### config.mk
export PLATFORM = ihp-sg13g2
export DESIGN_NAME = cfg_timeout_monitor
export DESIGN_NICKNAME = d
export VERILOG_FILES = /design/src/rtl/cfg_timeout_monitor.sv
export SDC_FILE = /design/constraint.sdc
export NUM_CORES = 1
export LEC_CHECK = 0
export BUFFER_PORTS_ARGS = -buffer_cell sg13g2_buf_1
export CORE_AREA = 20 20 261 240
export DETAILED_ROUTE_END_ITERATION = 8
export DIE_AREA = 0 0 281 260
export PLACE_DENSITY = 0.66
export SETUP_SLACK_MARGIN = 0.05
export SLEW_MARGIN = 40
export SYNTH_ARGS = -nofsm -noshare
export SYNTH_HDL_FRONTEND = slang
export SYNTH_SLANG_ARGS = --single-unit
### constraint.sdc
create_clock -name clk_i -period 3 [get_ports clk_i]
set_clock_uncertainty 0.15 [all_clocks]
set_input_delay 0.9 -clock clk_i [delete_from_list [all_inputs] [get_ports clk_i]]
set_output_delay 0.9 -clock clk_i [all_outputs]
set_load 0.01 [all_outputs]
### src/rtl/cfg_timeout_monitor.sv
// Single-outstanding Avalon-MM config pass-through with a per-command watchdog.
// A device that never completes is cut off with an all-ones SLVERR completion and a timeout_o pulse.
module cfg_timeout_monitor #(
    parameter int ADDR_WIDTH = 32,
    parameter int DATA_WIDTH = 32,
    parameter int REG_WIDTH  = 32,
    parameter int CNT_WIDTH  = 16
) (
    input  logic                    clk_i,
    input  logic                    rstn_i,
    input  logic [REG_WIDTH-1:0]    timeout_reg_i,
    input  logic [ADDR_WIDTH-1:0]   h_address_i,
    input  logic [DATA_WIDTH-1:0]   h_writedata_i,
    input  logic [DATA_WIDTH/8-1:0] h_byteenable_i,
    input  logic                    h_read_i,
    input  logic                    h_write_i,
    output logic                    h_waitrequest_o,
    output logic [DATA_WIDTH-1:0]   h_readdata_o,
    output logic                    h_readdatavalid_o,
    output logic [1:0]              h_response_o,
    output logic [ADDR_WIDTH-1:0]   d_address_o,
    output logic [DATA_WIDTH-1:0]   d_writedata_o,
    output logic [DATA_WIDTH/8-1:0] d_byteenable_o,
    output logic                    d_read_o,
    output logic                    d_write_o,
    input  logic                    d_waitrequest_i,
    input  logic                    d_readdatavalid_i,
    input  logic [DATA_WIDTH-1:0]   d_readdata_i,
    input  logic [1:0]              d_response_i,
    output logic                    timeout_o,
    output logic [CNT_WIDTH-1:0]    timeout_cnt_o,
    output logic                    busy_o,
    output logic [2:0]              dbg_state_o
);

    localparam logic [2:0] S_IDLE   = 3'd0;
    localparam logic [2:0] S_CMD    = 3'd1;
    localparam logic [2:0] S_RDWAIT = 3'd2;
    localparam logic [2:0] S_RESP   = 3'd3;
    localparam logic [2:0] S_DRAIN  = 3'd4;

    localparam logic [1:0] RESP_OKAY   = 2'b00;
    localparam logic [1:0] RESP_SLVERR = 2'b10;

    logic [2:0]              state_q, state_d;
    logic [ADDR_WIDTH-1:0]   addr_q, addr_d;
    logic [DATA_WIDTH-1:0]   wdata_q, wdata_d;
    logic [DATA_WIDTH/8-1:0] be_q, be_d;
    logic                    is_write_q, is_write_d;
    logic [REG_WIDTH-1:0]    n_q, n_d;
    logic [REG_WIDTH-1:0]    cnt_q, cnt_d;
    logic [DATA_WIDTH-1:0]   rdata_q, rdata_d;
    logic [1:0]              resp_q, resp_d;
    logic                    drain_q, drain_d;
    logic                    timeout_q, timeout_d;
    logic [CNT_WIDTH-1:0]    tcnt_q, tcnt_d;
    logic [DATA_WIDTH-1:0]   h_rdata_q, h_rdata_d;
    logic [1:0]              h_resp_q, h_resp_d;
    logic                    h_rdv_q, h_rdv_d;

    logic                    expire;
    logic                    do_abort;
    logic [REG_WIDTH-1:0]    cnt_dec;

    // A count of 0 means the watchdog is disabled; it never decrements and never reaches 1.
    assign expire  = (cnt_q == REG_WIDTH'(1));
    assign cnt_dec = (cnt_q != '0) ? (cnt_q - REG_WIDTH'(1)) : cnt_q;

    // Handshakes: the host command is taken whenever a strobe is high in IDLE and is completed
    // by h_waitrequest_o low for the single RESP cycle; the device strobe is held through CMD
    // until d_waitrequest_i is low, and read data is qualified by d_readdatavalid_i alone.
    always_comb begin
        state_d    = state_q;
        addr_d     = addr_q;
        wdata_d    = wdata_q;
        be_d       = be_q;
        is_write_d = is_write_q;
        n_d        = n_q;
        cnt_d      = cnt_q;
        rdata_d    = rdata_q;
        resp_d     = resp_q;
        drain_d    = drain_q;
        timeout_d  = 1'b0;
        tcnt_d     = tcnt_q;
        h_rdata_d  = h_rdata_q;
        h_resp_d   = h_resp_q;
        h_rdv_d    = 1'b0;
        do_abort   = 1'b0;

        case (state_q)
            S_IDLE: begin
                if (h_write_i || h_read_i) begin
                    addr_d     = h_address_i;
                    wdata_d    = h_writedata_i;
                    be_d       = h_byteenable_i;
                    is_write_d = h_write_i;
                    n_d        = timeout_reg_i;
                    cnt_d      = timeout_reg_i;
                    drain_d    = 1'b0;
                    state_d    = S_CMD;
                end
            end
            S_CMD: begin
                cnt_d = cnt_dec;
                if (!d_waitrequest_i && is_write_q) begin
                    resp_d  = RESP_OKAY;
                    state_d = S_RESP;
                end else if (expire) begin
                    // A read accepted in the expiry cycle still owes us a data beat.
                    do_abort = 1'b1;
                    drain_d  = !d_waitrequest_i;
                end else if (!d_waitrequest_i) begin
                    state_d = S_RDWAIT;
                end
            end
            S_RDWAIT: begin
                cnt_d = cnt_dec;
                if (d_readdatavalid_i) begin
                    rdata_d = d_readdata_i;
                    resp_d  = d_response_i;
                    state_d = S_RESP;
                end else if (expire) begin
                    do_abort = 1'b1;
                    drain_d  = 1'b1;
                end
            end
            S_RESP: begin
                h_rdv_d  = !is_write_q;
                h_resp_d = resp_q;
                if (!is_write_q) begin
                    h_rdata_d = rdata_q;
                end
                cnt_d   = n_q;
                state_d = drain_q ? S_DRAIN : S_IDLE;
            end
            S_DRAIN: begin
                // The late beat is swallowed; a second expiry here is silent.
                if (d_readdatavalid_i || expire) begin
                    state_d = S_IDLE;
                end else begin
                    cnt_d = cnt_dec;
                end
            end
            default: state_d = S_IDLE;
        endcase

        if (do_abort) begin
            rdata_d   = '1;
            resp_d    = RESP_SLVERR;
            timeout_d = 1'b1;
            tcnt_d    = (tcnt_q == '1) ? tcnt_q : (tcnt_q + CNT_WIDTH'(1));
            state_d   = S_RESP;
        end
    end

    always_ff @(posedge clk_i or negedge rstn_i) begin
        if (!rstn_i) begin
            state_q    <= S_IDLE;
            addr_q     <= '0;
            wdata_q    <= '0;
            be_q       <= '0;
            is_write_q <= 1'b0;
            n_q        <= '0;
            cnt_q      <= '0;
            rdata_q    <= '0;
            resp_q     <= '0;
            drain_q    <= 1'b0;
            timeout_q  <= 1'b0;
            tcnt_q     <= '0;
            h_rdata_q  <= '0;
            h_resp_q   <= '0;
            h_rdv_q    <= 1'b0;
        end else begin
            state_q    <= state_d;
            addr_q     <= addr_d;
            wdata_q    <= wdata_d;
            be_q       <= be_d;
            is_write_q <= is_write_d;
            n_q        <= n_d;
            cnt_q      <= cnt_d;
            rdata_q    <= rdata_d;
            resp_q     <= resp_d;
            drain_q    <= drain_d;
            timeout_q  <= timeout_d;
            tcnt_q     <= tcnt_d;
            h_rdata_q  <= h_rdata_d;
            h_resp_q   <= h_resp_d;
            h_rdv_q    <= h_rdv_d;
        end
    end

    assign h_waitrequest_o   = (state_q != S_RESP);
    assign h_readdata_o      = h_rdata_q;
    assign h_readdatavalid_o = h_rdv_q;
    assign h_response_o      = h_resp_q;
    assign d_address_o       = addr_q;
    assign d_writedata_o     = wdata_q;
    assign d_byteenable_o    = be_q;
    assign d_read_o          = (state_q == S_CMD) && !is_write_q;
    assign d_write_o         = (state_q == S_CMD) && is_write_q;
    assign timeout_o         = timeout_q;
    assign timeout_cnt_o     = tcnt_q;
    assign busy_o            = (state_q != S_IDLE);
    assign dbg_state_o       = state_q;

endmodule

==> flow_summary_export.csv, run 1 <==
group,metric,value,unit
run_status,outcome,"finished clean",
power,clkPwrFrac,19.7,%
clocking,cts_tree,"done",
placed_design,placed_area,20300,sq um
setup_path,r2r_setup_slack,0.62,ns
yosys,synth_cell_types,32,
floorplan,rows,57,
yosys,synthesis.area,18100,sq um
cells_and_area,stdcell_area,21700,sq um
setup_path,endpoint_kind,"primary output",
detailed_routing,vias,7527,
sta,max_slew_margin,80.1,%
power,pwr_density_cell,538,nW/um^2
setup_path,crit_path_frequent_cell,"buf_1",
clocking,insertion_delay,0.30,ns
sta,setup_ws,0.550,ns
cells_and_area,fill_cells,3077,
power,p_comb_share,25.8,%
yosys,synth.avg_cell_area,20.9,sq um
clocking,clkTransAtPathRegs,0.03,ns
placed_design,hpwlAfterDp,31.9,mm
detailed_routing,wl_metal3,19.5,mm
setup_path,path_cells,"buf_1 > nor3_1 > inv_1 > buf_1",
placed_design,port_buffers,266,
setup_path,crit_path_start,"dbg_state_o[1]",
flow_run,maxCapViolations,0,
clocking,cts_hold_buffers,0,
floorplan,floorplan.initialDensity,35.0,%
min_path,hp-start,"drain_q",
yosys,yosys_warnings,1,
sta,fmax,408,MHz
detailed_routing,drt_iter0_drc,340,
clocking,cts.sinks,223,
cells_and_area,finalCoreUtilization,42.0,%
power,seq_power_share,54.5,%
floorplan,die_h,260,um
grt,grt_max_degree,9,
yosys,synthFlopType,"dfrbpq_1",
yosys,synth.largest_area_cell,"dfrbpq_1",
power,switching_share,24.4,%
floorplan,pin_count,267,
cells_and_area,num_antenna_cells,0,
setup_path,r2r_start,"cnt_q[11]",
grt,grt_overflow,0,
yosys,synthTopCellsByArea,"dfrbpq_1 60%, mux2_1 14%, nand2_1 3.6%",
floorplan,dieArea,73100,sq um
min_path,min_path_type,"flop to flop",
yosys,syn_inst,869,
floorplan,die-width,281,um
placed_design,place.gp.congestion,0.612,
yosys,syn_nets,1009,
sta,drv_fanout,0,
clocking,postCtsSetupBuffers,0,
clocking,cts-htree-levels,2,
placed_design,dpl.cell_count,1181,
grt,grt_usage,6.95,%
setup_path,crit_arrival,1.40,ns
clocking,cts_buffer_depth,3,
cells_and_area,areaGrowthSynthToFinish,19.9,%
sta,grt_setup_unrepaired,"no",
power,leakagePower,2020,nW
power,p_int,8.85,mW
power,p_sw,2.85,mW
setup_path,cp_max_fo,7,
sta,setup_violations,0,
detailed_routing,wl_metal4,338,um
setup_path,slowest_delay,0.39,ns
cells_and_area,layoutNonFillerInstCount,1215,
setup_path,start_kind,"flop",
sta,hold_ws,0.136,ns
detailed_routing,metal2_length,19.7,mm
yosys,yosys_register_bits,223,
sta,post-route-period-util,81.7,%
detailed_routing,dr.pass1.iters,4,
sta,setup_tns,0,ns
sta,worstMarginPinSlew,0.498,ns
floorplan,coreArea,51800,sq um
cells_and_area,drive_gt1_share,3.70,%
detailed_routing,viasPerCell,6.20,
clocking,cts_buffers,33,
sta,fin_crit,2.45,ns
detailed_routing,routed_wl,39.5,mm
clocking,clockRootBuffer,"buf_8",
setup_path,required,1.95,ns
clocking,cts_resized,0,
grt,antenna_found_initial,0,
grt,grt_pass1_vias,8186,
detailed_routing,drc,0,
placed_design,post-place-ws,0.333,ns
sta,finalHoldViolations,0,
power,peakVddDrop,6.72,mV
sta,report.final.slew_viol_count,0,
yosys,synth_top_area_share,60.3,%
setup_path,cp_num_buf_inv,3,
yosys,ys_seq_area_share,60.3,%
setup_path,slowest_stage,"nor3_1",
detailed_routing,wl_per_cell,32.5,um
setup_path,crit_family,"buffers and inverters",
floorplan,n_tap_cell,0,
setup_path,crit_type,"flop to primary output",
detailed_routing,antenna_left,0,
cells_and_area,nets,1356,
grt,grt_pass1_wl,59.7,mm
power,p_total,11.7,mW
==> cells in the final DEF, fill, tap and decap left out <==
master / n
a21o_1: 15
a21oi_1: 26
a221oi_1: 18
a22oi_1: 16
and2_1: 13
and3_1: 5
and4_1: 3
buf_1: 375
buf_16: 28
buf_2: 2
buf_4: 1
buf_8: 8
dfrbpq_1: 223
inv_1: 17
inv_8: 1
mux2_1: 135
nand2_1: 89
nand2b_1: 8
nand3_1: 46
nand3b_1: 1
nand4_1: 10
nor2_1: 35
nor2b_1: 9
nor3_1: 23
nor3_2: 2
nor4_1: 7
nor4_2: 3
o21ai_1: 71
or2_1: 4
or3_1: 5
or4_1: 2
xnor2_1: 10
xor2_1: 4
==> cell type report <==
| type | instances | area [sq um] | area share, % |
|---|---|---|---|
| timing repair buffer | 381 | 2830 | 13.0 |
| multi-input combinational | 560 | 6490 | 29.8 |
| inverter | 17 | 105 | 0.484 |
| clock inverter | 1 | 5.44 | 0.0250 |
| clock buffer | 33 | 1390 | 6.39 |
| sequential | 223 | 10900 | 50.3 |
==> cell families (layout without fill, tap and decap cells) <==
logic type / Yosys count / after routing / synth area share (%)
AO/OA/AOI/OAI: 146 / 146 / 8.31
XOR/XNOR: 14 / 14 / 1.12
AND/OR/NAND/NOR: 265 / 265 / 12.9
buffers and inverters: 86 / 432 / 3.91
flip-flops: 223 / 223 / 60.3
multiplexers: 135 / 135 / 13.5
==> synthesized netlist by cell type, types with 10 or more instances <==
| cell | n |
|---|---|
| a22oi_1 | 16 |
| xnor2_1 | 10 |
| o21ai_1 | 71 |
| and2_1 | 13 |
| nand4_1 | 10 |
| a21o_1 | 15 |
| buf_1 | 37 |
| a221oi_1 | 18 |
| dfrbpq_1 | 223 |
| a21oi_1 | 26 |
| mux2_1 | 135 |
| buf_2 | 27 |
| inv_1 | 16 |
| nand2_1 | 89 |
| nor2_1 | 35 |
| nor3_1 | 23 |
| nand3_1 | 46 |
==> path summary, 6_finish.rpt <==
path,end,depth (start not counted)
hold reg to reg,drain_q,2
min in group asynchronous,d_writedata_o[18],2
setup reg to reg,rdata_q[30],9
max in group asynchronous,d_writedata_o[22],4
hold / removal,drain_q,2
setup / recovery,busy_o,4
==> tightest hold or removal path, delay by kind of cell, from the launching register on <==
| kind | cells | cell delay [ns] |
|---|---|---|
| DFF | 1 | 0.18 |
| AOI/OAI and AO/OA | 2 | 0.08 |
==> routing by layer <==
| metal | up-vias | part of all wire, % | track usage [%] |
|---|---|---|---|
| Metal1 | 3939 | - | - |
| Metal2 | 3513 | 50 | 15.7 |
| Metal3 | 73 | 49 | 12.4 |
| Metal4 | 2 | 0.86 | 0.0705 |
| Metal5 | - | 0.035 | 0 |
==> power groups by stage <==
stage	Combinational (mW)	Clock [mW]	Sequential, mW
finish	3.02	2.30	6.37
global route	3.34	2.44	6.49
CTS	3.05	2.34	6.38
detailed placement	3.05	0	6.40
global placement	2.99	0	6.39
floorplan	1.99	0	6.38
==> flip-flops by register name (all words and copies together) (netlist names), 3 cells and up <==
| signal | count |
|---|---|
| cnt_q | 32 |
| d_address_o | 32 |
| d_byteenable_o | 4 |
| d_writedata_o | 32 |
| dbg_state_o | 3 |
| h_readdata_o | 32 |
| n_q | 32 |
| rdata_q | 32 |
| timeout_cnt_o | 16 |
(Power assumes the default switching activity.)
==> inputs of run 2 (changes only) <==
--- a/config.mk
+++ b/config.mk
@@ -5,11 +5,12 @@
 export SDC_FILE = /design/constraint.sdc
 export NUM_CORES = 1
 export LEC_CHECK = 0
+export ABC_AREA = 1
 export BUFFER_PORTS_ARGS = -buffer_cell sg13g2_buf_1
-export CORE_AREA = 20 20 261 240
+export CORE_AREA = 20 20 262 241
 export DETAILED_ROUTE_END_ITERATION = 8
-export DIE_AREA = 0 0 281 260
-export PLACE_DENSITY = 0.66
+export DIE_AREA = 0 0 282 261
+export PLACE_DENSITY = 0.65
 export SETUP_SLACK_MARGIN = 0.05
 export SLEW_MARGIN = 40
 export SYNTH_ARGS = -nofsm -noshare
==> constraint.sdc (replaced) <==
create_clock -name clk_i -period 2.3 [get_ports clk_i]
set_clock_uncertainty 0.15 [all_clocks]
set_input_delay 0.69 -clock clk_i [delete_from_list [all_inputs] [get_ports clk_i]]
set_output_delay 0.69 -clock clk_i [all_outputs]
set_load 0.01 [all_outputs]
==> run 2 against run 1 <==
  * Worst setup slack worse by 0.26 ns
  * Clock power is 31% higher
  * Worst hold slack worse by 0.00091 ns
  * Area after synthesis is 0.67% higher
  * Clock-buffer cell count stayed put
  * Highest routed layer is now Metal4
  * Non-clock buffer count is 9 higher
==> flow_summary_export.csv, run 2 <==
group,metric,value,unit
run_status,outcome,"finished clean",
yosys,ys_seq_area_share,59.9,%
floorplan,die-width,282,um
detailed_routing,dr.pass1.iters,5,
sta,drv_fanout,0,
setup_path,r2r_setup_slack,0.29,ns
setup_path,cp_max_fo,8,
grt,grt_pass1_vias,8500,
cells_and_area,num_antenna_cells,0,
detailed_routing,routed_wl,38.7,mm
detailed_routing,wl_per_cell,29.0,um
grt,grt_overflow,0,
floorplan,dieArea,73600,sq um
yosys,synth.avg_cell_area,18.9,sq um
sta,setup_tns,0,ns
yosys,yosys_register_bits,223,
clocking,cts_buffer_depth,3,
floorplan,pin_count,267,
floorplan,n_tap_cell,0,
detailed_routing,metal2_length,19.6,mm
grt,grt_pass1_wl,59.1,mm
setup_path,rr_endpoint,"timeout_cnt_o[11]",
grt,grt_usage,6.79,%
setup_path,start_kind,"flop",
yosys,synth_top_area_share,59.9,%
sta,fin_crit,2.01,ns
floorplan,floorplan.initialDensity,35.1,%
yosys,synthesis.area,18200,sq um
detailed_routing,antenna_left,0,
clocking,insertion_delay,0.30,ns
detailed_routing,viasPerCell,5.73,
sta,max_slew_margin,85.2,%
sta,report.final.slew_viol_count,0,
clocking,cts_hold_buffers,0,
setup_path,endpoint_kind,"flop",
sta,post-route-period-util,87.4,%
flow_run,maxCapViolations,0,
min_path,holdPathStages,2,
floorplan,die_h,261,um
yosys,syn_inst,964,
sta,setup_violations,0,
detailed_routing,dr.max_layer_used,"Metal4",
detailed_routing,vias,7660,
cells_and_area,ff_latch_area,10900,sq um
yosys,synthTopCellsByArea,"dfrbpq_1 60%, mux2_1 11%, nand2_1 4.9%",
cells_and_area,areaGrowthSynthToFinish,21.4,%
detailed_routing,wl_metal3,19.0,mm
yosys,synth.most_common_cell,"dfrbpq_1",
clocking,cts_tree,"done",
cells_and_area,nets,1477,
yosys,synth_cell_types,27,
cells_and_area,mostFrequentLayoutCell,"buf_1",
floorplan,coreArea,52000,sq um
sta,grt_setup_unrepaired,"no",
yosys,synthFlopType,"dfrbpq_1",
setup_path,r2r_start,"timeout_cnt_o[1]",
power,leakagePower,2000,nW
setup_path,crit_arrival,2.05,ns
min_path,min_path_type,"flop to flop",
setup_path,rr_worst_depth,12,
cells_and_area,fill_cells,3129,
grt,grt_max_degree,9,
yosys,syn_nets,1104,
placed_design,place.gp.congestion,0.607,
grt,antenna_found_initial,0,
placed_design,port_buffers,266,
clocking,cts.sinks,223,
yosys,synthTopCellsByCount,"223 x dfrbpq_1, 124 x nand2_1, 115 x mux2_1, 78 x nor2_1, 71 x o21ai_1",
detailed_routing,drt_iter0_drc,237,
setup_path,crit_type,"flop to flop",
yosys,yosys_warnings,1,
cells_and_area,final_cell_mix,"354 x buf_1, 223 x dfrbpq_1, 124 x nand2_1",
sta,worstMarginPinSlew,0.370,ns
min_path,hp-start,"rdata_q[27]",
sta,finalHoldViolations,0,
floorplan,rows,57,
yosys,synth.largest_area_cell,"dfrbpq_1",
detailed_routing,wl_metal4,183,um
placed_design,hpwlAfterDp,31.2,mm
detailed_routing,drc,0,
cells_and_area,multi_input_area,6490,sq um
power,pwr_density_cell,700,nW/um^2
sta,hold_ws,0.135,ns
setup_path,required,2.33,ns
power,peakVddDrop,9.54,mV
clocking,clkTransAtPathRegs,0.03,ns
cells_and_area,drive_gt1_share,7.04,%
min_path,holdPathEnd,"h_readdata_o[27]",
clocking,clockRootBuffer,"buf_8",
sta,fmax,497,MHz
clocking,cts-htree-levels,2,
clocking,cts_buffers,33,
[run 2: cell types whose count changed after synthesis, moves of 22 or more]
cell and delta:
inv_1 +54, nor2_1 +43, a21oi_1 +41, nand2_1 +35
nor2b_1 +28, buf_2 -23, nand2_2 +22
[run 2: cell families after synthesis]
group / synth area share (%)
xor+xnor: 0.796
compound gates: 8.80
simple gates: 14.6
flops: 59.9
buf+inv: 4.53
mux: 11.4
[run 2: worst max-delay path: stages (launching register included)]
cell      delay [ns]
dfrbpq_1        0.23
nand2_2         0.10
nor3_2          0.16
nand4_1         0.14
buf_2           0.11
nor3_2          0.12
nand3_1         0.13
nor3_2          0.14
nand3_1         0.17
buf_1           0.18
buf_1           0.15
nand3_1         0.07
nand2_2         0.05
[run 2: metal layers]
layer   vias to the layer above  global-route usage [%]
Metal1                     4151                       -
Metal2                     3467                    15.2
Metal5                        -                       0
Metal4                        0                       0
Metal3                       42                    12.2
[run 2: layout make-up]
cell class | instances | share of cell area, %
Clock inverter | 1 | 0.0246
Multi-Input combinational cell | 619 | 29.3
Timing Repair Buffer | 390 | 13.3
Clock buffer | 33 | 6.27
Inverter | 70 | 1.72
Sequential cell | 223 | 49.3
[run 2: metrics by stage]
| stage | util (%) | setup WS (ns) | area, sq um | total power [mW] | instances |
|---|---|---|---|---|---|
| after floorplan | - | 0.481 | 18200 | 11.0 | 964 |
| final | 42.6 | 0.289 | 22100 | 15.5 | 1336 |
| after global routing | 42.6 | 0.0639 | 22100 | 16.3 | 1336 |
| after CTS | 42.5 | 0.204 | 22100 | 15.6 | 1334 |
| after global placement | 39.8 | 0.276 | 20700 | 12.5 | 1299 |
| after detailed placement | 39.9 | 0.204 | 20700 | 12.6 | 1300 |
[run 2: report_power, final]
| group | total, mW | switching, mW | internal, mW |
|---|---|---|---|
| sequential | 8.28 | 0.587 | 7.69 |
| clock | 3.01 | 1.09 | 1.92 |
| combinational | 4.20 | 2.19 | 2.01 |
[run 2: worst max path at each step]
| stage | from | end | cells after the start |
|---|---|---|---|
| finish | timeout_cnt_o[1] | timeout_cnt_o[11] | 12 |
| global route | cnt_q[17] | timeout_cnt_o[11] | 12 |
| CTS | timeout_cnt_o[0] | timeout_cnt_o[11] | 11 |
| floorplan | timeout_cnt_o[0] | timeout_cnt_o[4] | 12 |
| detailed placement | timeout_cnt_o[0] | timeout_cnt_o[12] | 11 |
| global placement | timeout_cnt_o[0] | timeout_cnt_o[10] | 11 |
[run 2: what timing repair did]
| item | in CTS | in global routing |
|---|---|---|
| gates resized for setup | 0 | 1 |
| setup buffers | 0 | 2 |
| setup endpoints to repair | 0 | 6 |
